--- src/rtl/mem_arbiter.sv ---
// mem_arbiter: shares one single-port memory between three requesters.
//   Port 0 = program loader (fixed highest priority)
//   Port 1 = CPU data port, port 2 = CPU fetch port (round-robin between them)
// Each access is captured in IDLE, issued for one cycle in ISSUE, and reads
// then wait MEM_LAT cycles in WAIT before a one-cycle rvalid pulse.
//
// Ports:
//   CLK, RST            clock, synchronous active-high reset
//   req/we [2:0]        per-port request and write enable (bit i = port i)
//   addr, wdata         packed per-port address / write data
//   gnt, rvalid [2:0]   one-hot pulses: access issued / read data valid
//   rdata               shared read data, holds last value between pulses
//   mem_en/mem_we/mem_addr/mem_wdata/mem_rdata   memory macro interface
//   busy                high while an access is in flight (not IDLE)
module mem_arbiter #(
    parameter int ADDR_WIDTH = 16,
    parameter int DATA_WIDTH = 16,
    parameter int MEM_LAT    = 1
) (
    input  logic                    CLK,
    input  logic                    RST,
    input  logic [2:0]              req,
    input  logic [2:0]              we,
    input  logic [3*ADDR_WIDTH-1:0] addr,
    input  logic [3*DATA_WIDTH-1:0] wdata,
    output logic [2:0]              gnt,
    output logic [2:0]              rvalid,
    output logic [DATA_WIDTH-1:0]   rdata,
    output logic                    mem_en,
    output logic                    mem_we,
    output logic [ADDR_WIDTH-1:0]   mem_addr,
    output logic [DATA_WIDTH-1:0]   mem_wdata,
    input  logic [DATA_WIDTH-1:0]   mem_rdata,
    output logic                    busy
);

    typedef enum logic [1:0] {IDLE, ISSUE, WAIT} state_t;

    localparam logic [2:0] LAT_LOAD = 3'(MEM_LAT);

    state_t                  state_reg, state_next;
    logic [1:0]              win_reg, win_next;
    logic                    cap_we_reg, cap_we_next;
    logic [ADDR_WIDTH-1:0]   cap_addr_reg, cap_addr_next;
    logic [DATA_WIDTH-1:0]   cap_wdata_reg, cap_wdata_next;
    logic [2:0]              cnt_reg, cnt_next;
    // rr_reg = 1 means port 2 wins the next 1-vs-2 tie (port 1 was served last)
    logic                    rr_reg, rr_next;
    logic [2:0]              rvalid_reg, rvalid_next;
    logic [DATA_WIDTH-1:0]   rdata_reg, rdata_next;

    logic [ADDR_WIDTH-1:0]   port_addr  [3];
    logic [DATA_WIDTH-1:0]   port_wdata [3];
    logic [1:0]              sel;
    logic [2:0]              win_onehot;

    genvar gi;
    generate
        for (gi = 0; gi < 3; gi++) begin : g_port
            assign port_addr[gi]  = addr[gi*ADDR_WIDTH +: ADDR_WIDTH];
            assign port_wdata[gi] = wdata[gi*DATA_WIDTH +: DATA_WIDTH];
        end
    endgenerate

    // Arbitration: loader first, then whichever CPU port is favoured on a tie.
    always_comb begin
        sel = 2'd0;
        if (req[0])
            sel = 2'd0;
        else if (req[1] && req[2])
            sel = rr_reg ? 2'd2 : 2'd1;
        else if (req[1])
            sel = 2'd1;
        else
            sel = 2'd2;
    end

    assign win_onehot = 3'b001 << win_reg;

    always_comb begin
        state_next     = state_reg;
        win_next       = win_reg;
        cap_we_next    = cap_we_reg;
        cap_addr_next  = cap_addr_reg;
        cap_wdata_next = cap_wdata_reg;
        cnt_next       = cnt_reg;
        rr_next        = rr_reg;
        rvalid_next    = 3'b000;
        rdata_next     = rdata_reg;
        gnt            = 3'b000;
        mem_en         = 1'b0;
        mem_we         = 1'b0;
        case (state_reg)
            IDLE: begin
                if (|req) begin
                    win_next       = sel;
                    cap_we_next    = we[sel];
                    cap_addr_next  = port_addr[sel];
                    cap_wdata_next = port_wdata[sel];
                    // Loader wins leave the CPU round-robin untouched.
                    if (sel != 2'd0)
                        rr_next = (sel == 2'd1);
                    state_next = ISSUE;
                end
            end
            ISSUE: begin
                mem_en = 1'b1;
                mem_we = cap_we_reg;
                gnt    = win_onehot;
                if (cap_we_reg) begin
                    state_next = IDLE;
                end else begin
                    cnt_next   = LAT_LOAD;
                    state_next = WAIT;
                end
            end
            WAIT: begin
                // Count of 1 marks the cycle in which mem_rdata is valid.
                if (cnt_reg == 3'd1) begin
                    rdata_next  = mem_rdata;
                    rvalid_next = win_onehot;
                    state_next  = IDLE;
                end else begin
                    cnt_next = cnt_reg - 3'd1;
                end
            end
            default: state_next = IDLE;
        endcase
    end

    always_ff @(posedge CLK) begin
        if (RST) begin
            state_reg     <= IDLE;
            win_reg       <= 2'd0;
            cap_we_reg    <= 1'b0;
            cap_addr_reg  <= '0;
            cap_wdata_reg <= '0;
            cnt_reg       <= 3'd0;
            rr_reg        <= 1'b0;
            rvalid_reg    <= 3'b000;
            rdata_reg     <= '0;
        end else begin
            state_reg     <= state_next;
            win_reg       <= win_next;
            cap_we_reg    <= cap_we_next;
            cap_addr_reg  <= cap_addr_next;
            cap_wdata_reg <= cap_wdata_next;
            cnt_reg       <= cnt_next;
            rr_reg        <= rr_next;
            rvalid_reg    <= rvalid_next;
            rdata_reg     <= rdata_next;
        end
    end

    assign mem_addr  = cap_addr_reg;
    assign mem_wdata = cap_wdata_reg;
    assign rvalid    = rvalid_reg;
    assign rdata     = rdata_reg;
    assign busy      = (state_reg != IDLE);

endmodule

--- config.mk ---
export PLATFORM = ihp-sg13g2
export DESIGN_NAME = mem_arbiter
export DESIGN_NICKNAME = d
export VERILOG_FILES = /design/src/rtl/mem_arbiter.sv
export SDC_FILE = /design/constraint.sdc
export NUM_CORES = 1
export LEC_CHECK = 0
export BUFFER_PORTS_ARGS = -buffer_cell sg13g2_buf_2
export CAP_MARGIN = 10
export CORE_AREA = 18 18 124 127
export CTS_CLUSTER_SIZE = 5
export DETAILED_ROUTE_END_ITERATION = 16
export DIE_AREA = 0 0 142 145
export GPL_ROUTABILITY_DRIVEN = 0
export PLACE_DENSITY = 0.87
export SLEW_MARGIN = 25
export SYNTH_ARGS = -nofsm -noshare
export SYNTH_HDL_FRONTEND = slang
export SYNTH_SLANG_ARGS = --single-unit
--- constraint.sdc ---
create_clock -name CLK -period 1.95 [get_ports CLK]
set_clock_uncertainty 0.05 [all_clocks]
set_input_delay 0.0975 -clock CLK [delete_from_list [all_inputs] [get_ports CLK]]
set_output_delay 0.0975 -clock CLK [all_outputs]
set_load 0.03 [all_outputs]
; After elaboration in Yosys (flattened, before gate mapping)
; Index checks and enable logic that the tools add are counted.
[classes]
addsub = 1
order_cmp = 2
eq_ne = 8
shift = 1
muxes = 22
bitwise_logic = 3
reduce_logical = 12
[op_table]
columns = operator, count
row1 = 16-bit binary-select mux with 2-bit select, 2
row2 = 16-bit 2-to-1 mux, 4
row3 = 2-bit 2-to-1 mux, 7
row4 = 3-bit 2-to-1 mux, 3
row5 = 2-bit inequality test (second input constant), 4
row6 = 2-bit case mux with 3 select lines, 1
row7 = 3-bit case mux with 2 select lines, 1
row8 = 2-bit AND reduction, 3
row9 = 3-bit AND reduction, 2
row10 = 2-bit nonzero test, 3
row11 = 3-bit OR reduction, 2
row12 = 2-bit by 1-bit == test with 1-bit output (second input constant), 2
row13 = 3-bit by 1-bit == test with 1-bit output (second input constant), 1
row14 = 3-bit >= comparator (second input constant), 1
row15 = 2-bit by 3-bit < comparator with 1-bit output (second input constant), 1
row16 = 1-bit 2-to-1 mux, 3
row17 = 2-bit inverter with 3-bit output, 1
row18 = 1-bit by 2-bit << shifter with 3-bit output (first input constant), 1
row19 = 3-bit by 1-bit subtractor with 3-bit output (second input constant), 1
row20 = 1-bit binary-select mux with 2-bit select, 1
row21 = 2-bit == test (second input constant), 1
row22 = 2-bit zero test, 1
row23 = 1-bit inverter, 2
row24 = 1-bit logical AND, 1
[word_totals]
regBits = 60
input_bits = 120
out_inout_bits = 57
elab_cells = 58

; Longest topological paths before layout
[logic_depth]
ltp_word = 7
ltp_mapped = 7
ltp_nobuf = 4

; Worst setup path before layout
; No wires, ideal clock.
[synth_path]
path_kind = register to register
start = register state_reg[0]
end = register cap_addr_reg[1] (netlist: mem_addr[1])
setup_ns = 0.138
arrival_ns = 0.947
required_time_ns = 1.762
slack_ns = 0.815
stages_incl_launch_ff = 8
path_buffers = 4
period_less_slack_ns = 1.135
path_cell_list = dfrbpq_1 -> buf_8 -> or2_1 -> or2_1 -> buf_8 -> buf_16 -> buf_16 -> a221oi_1
[synth_between]
elab_chain_cells = 2
[synth_rtl]
columns = element, line
row1 = start: declaration, 41  ; state_t state_reg, state_next;
row2 = start signal: assignment, 143  ; state_reg <= state_next;
row3 = 2-bit zero test, 93  ; case (state_reg)
row4 = 2-bit AND reduction (no source line), -
row5 = end signal: assignment, 146  ; cap_addr_reg <= cap_addr_next;
row6 = end: declaration, 44  ; logic [ADDR_WIDTH-1:0] cap_addr_reg, cap_addr_next;
; Every way passes these cells.
; A chain may end at the register's enable or synchronous reset.

; Final worst setup path
[layout_path]
start = register state_reg[1]
end = register cap_addr_reg[15] (netlist: mem_addr[15])
; The elaborated chain is that of the path after synthesis.

==> results.py <==
metrics = {
    "run_status": {
        "status": "finished, violations left",
        "violations": "fanout limit",
    },
    "synthesis": {
        "synth_top_cell_by_area": "dfrbpq_1",
        "ys_top_cells_by_count": "dfrbpq_1, a21oi_1, inv_1",
        "ys_warn_count": 1,
        "ys.flop_type": "dfrbpq_1",
        "yosys.area.top_type_share_pct": 52.35,
        "yosysSeqAreaShare_pct": 52.35,
        "ys_types": 27,
        "synth.most_common_cell": "dfrbpq_1",
        "ys_ff_latch": 60,
        "synth_cells": 325,
        "syn_avg_cell_area_um2": 17.28,
        "syn_area_um2": 5616,
        "netlist_top_cells_area": "dfrbpq_1, a221oi_1, a21oi_1",
    },
    "timing": {
        "rsz0062_at_grt": "no",
        "drv_slew": 0,
        "fanout_violations": 1,
        "finalSetupTns_ns": 0,
        "hold_violations": 0,
        "period_needed_ns": 1.821,
        "fin_crit_sh_pct": 93.37,
        "tightest_slew_ns": 0.2780,
        "relSlewSlack_pct": 88.91,
        "timing.fmax_mhz": 549.3,
        "setup_viol": 0,
    },
    "setup_path": {
        "worstSetupEndpointType": "flip-flop",
        "cp.arrival_ns": 1.97,
        "path_class": "reg -> reg",
        "start_kind": "flip-flop",
        "critical_path_peak_fanout": 8,
        "rrSetupSlack_ns": 0.13,
        "required_ns": 2.10,
    },
    "clocking": {
        "cts.reportedPaths.clkPinSlew_ns": 0.03,
        "cts_buffer_depth": 2,
        "root_buffer": "buf_4",
        "htree_levels": 4,
        "cts_sinks": 60,
        "cts_tree": "built",
        "clkLatencyLatePin_ns": 0.33,
        "numCtsBuffers": 17,
    },
    "global_routing": {
        "grtUsagemetal2_pct": 34.29,
        "grt_remaining_overflow": 0,
        "grt_pass1_vias": 3890,
        "use_metal4_pct": 1.274,
        "grtUsageTotal_pct": 12.54,
        "grt_first_pass_wirelength_um": 28310,
        "grt_max_degree": 17,
        "busiest_layer": "Metal2",
        "grt_util_metal3_pct": 16.61,
        "antenna_found_initial": 0,
    },
    "route": {
        "drt_iter0_markers": 436,
        "ant_nets": 0,
        "wl_per_cell_um": 27.96,
        "drt_wl_total_um": 19020,
        "wl_metal2_um": 10020,
        "wl_metal3_um": 7128,
        "route.metal4.wl_um": 1853,
        "firstDrtPassIters": 8,
        "drc": 0,
        "routed_via_density": 5.838,
        "vias": 3970,
    },
    "floorplanning": {
        "coreArea_um2": 11180,
        "n_tap_cell": 0,
        "rows": 28,
        "dieArea_um2": 20590,
        "initial_core_util_pct": 50.24,
        "die_w_um": 142,
        "io-pin-count": 177,
        "die-height_um": 145,
    },
    "pwr": {
        "p_leak_nw": 211.3,
        "power.density_nw_per_um2": 393.5,
        "ir_worst_vdd_mv": 7.723,
    },
    "finish": {
        "syn_to_final_growth_pct": 67.56,
        "antenna_cells": 0,
        "final_area_um2": 9409,
        "fillers": 346,
        "final_net_count": 798,
        "layout-drive-gt1-share_pct": 32.50,
    },
    "run": {
        "drv_cap": 0,
    },
    "placed_design": {
        "portBuffers": 176,
        "placedInstanceArea_um2": 7546,
        "hpwl_um": 12300,
    },
    "worst_hold_path": {
        "hold_path_class": "in -> reg",
    },
}
## logic make-up (layout without fill, tap and decap cells)
logic type / after synthesis / count (layout) / share of synthesized area, %
AOI/OAI and AO/OA: 129 / 129 / 26.45
xor gates and xnor gates: 1 / 1 / 0.2585
buffers and inverters: 69 / 365 / 10.79
DFF: 60 / 60 / 52.35
other: 1 / 60 / 0.1293
and+or+nand+nor: 65 / 65 / 10.02
## path summary, 6_finish.rpt
kind / startpoint / endpoint / depth (start not counted)
setup / recovery: state_reg[1] / mem_addr[15] / 8
hold reg to reg: rdata[8] / rdata[8] / 2
setup reg to reg: state_reg[1] / mem_addr[15] / 8
hold / removal: we[1] / cap_we_reg / 3
## cell type report
cell class	instances	area, um^2	share of cell area, %
clock buffers	17	391.9	4.165
flip-flops and latches	60	2939	31.24
multi-input cells	195	2065	21.94
clock inverters	4	21.77	0.2314
repair buffers	306	3349	35.60
tie cells	60	435.5	4.628
inverters	38	206.8	2.198
## layout by cell type, fill, tap and decap left out, types with 2 or more instances in the layout
cell type	instances
inv_1	42
nor3_1	4
o21ai_1	5
buf_8	16
nor2_1	8
buf_1	38
dlygate4sd3_1	87
nand2_1	28
a221oi_1	35
nand2b_1	4
nand3_1	3
a21oi_1	43
or2_1	2
dfrbpq_1	60
nor2b_1	2
buf_4	2
a22oi_1	34
tiehi	60
nand2_2	10
buf_2	179
a21oi_2	11
## what timing repair did
action,CTS,global route
setup buffers,0,0
hold buffers,88,0
endpoints found under the setup margin,0,6
hold endpoints to repair,51,0
gates resized for setup,0,7
## where the power goes
group / switching, mW / internal (mW)
sequential: 0.0540 / 1.83
combinational: 0.424 / 0.396
clock: 0.373 / 0.623
total: 0.851 / 2.85
## per-layer routing
| metal | part of all wire [%] | up-vias |
|---|---|---|
| Metal5 | 0.053 | - |
| Metal1 | - | 1866 |
| Metal3 | 37 | 268 |
| Metal2 | 53 | 1832 |
| Metal4 | 9.7 | 4 |
## through the flow
stage / instances / total power, mW / hold WS [ns] / util [%] / setup WS [ns]
2_1_floorplan: 384 / 2.291 / 0.1467 / - / 0.8146
3_3_place_gp: 571 / 2.467 / 0.2166 / 67.52 / 0.6277
3_5_place_dp: 571 / 2.490 / 0.2186 / 67.52 / 0.5666
4_1_cts: 680 / 3.646 / 0.009686 / 84.07 / 0.06272
5_1_grt: 680 / 3.829 / 0.04654 / 84.19 / 0.01877
6_report: 680 / 3.703 / 0.05068 / 84.19 / 0.1294
## critical path, stage by stage (launching register included)
cell           delay, ns
dfrbpq_1            0.18
buf_1               0.16
or2_1               0.15
or2_1               0.15
buf_1               0.18
buf_2               0.16
a21oi_1             0.05
a221oi_1            0.16
dlygate4sd3_1       0.46
(Power assumes the default switching activity.)
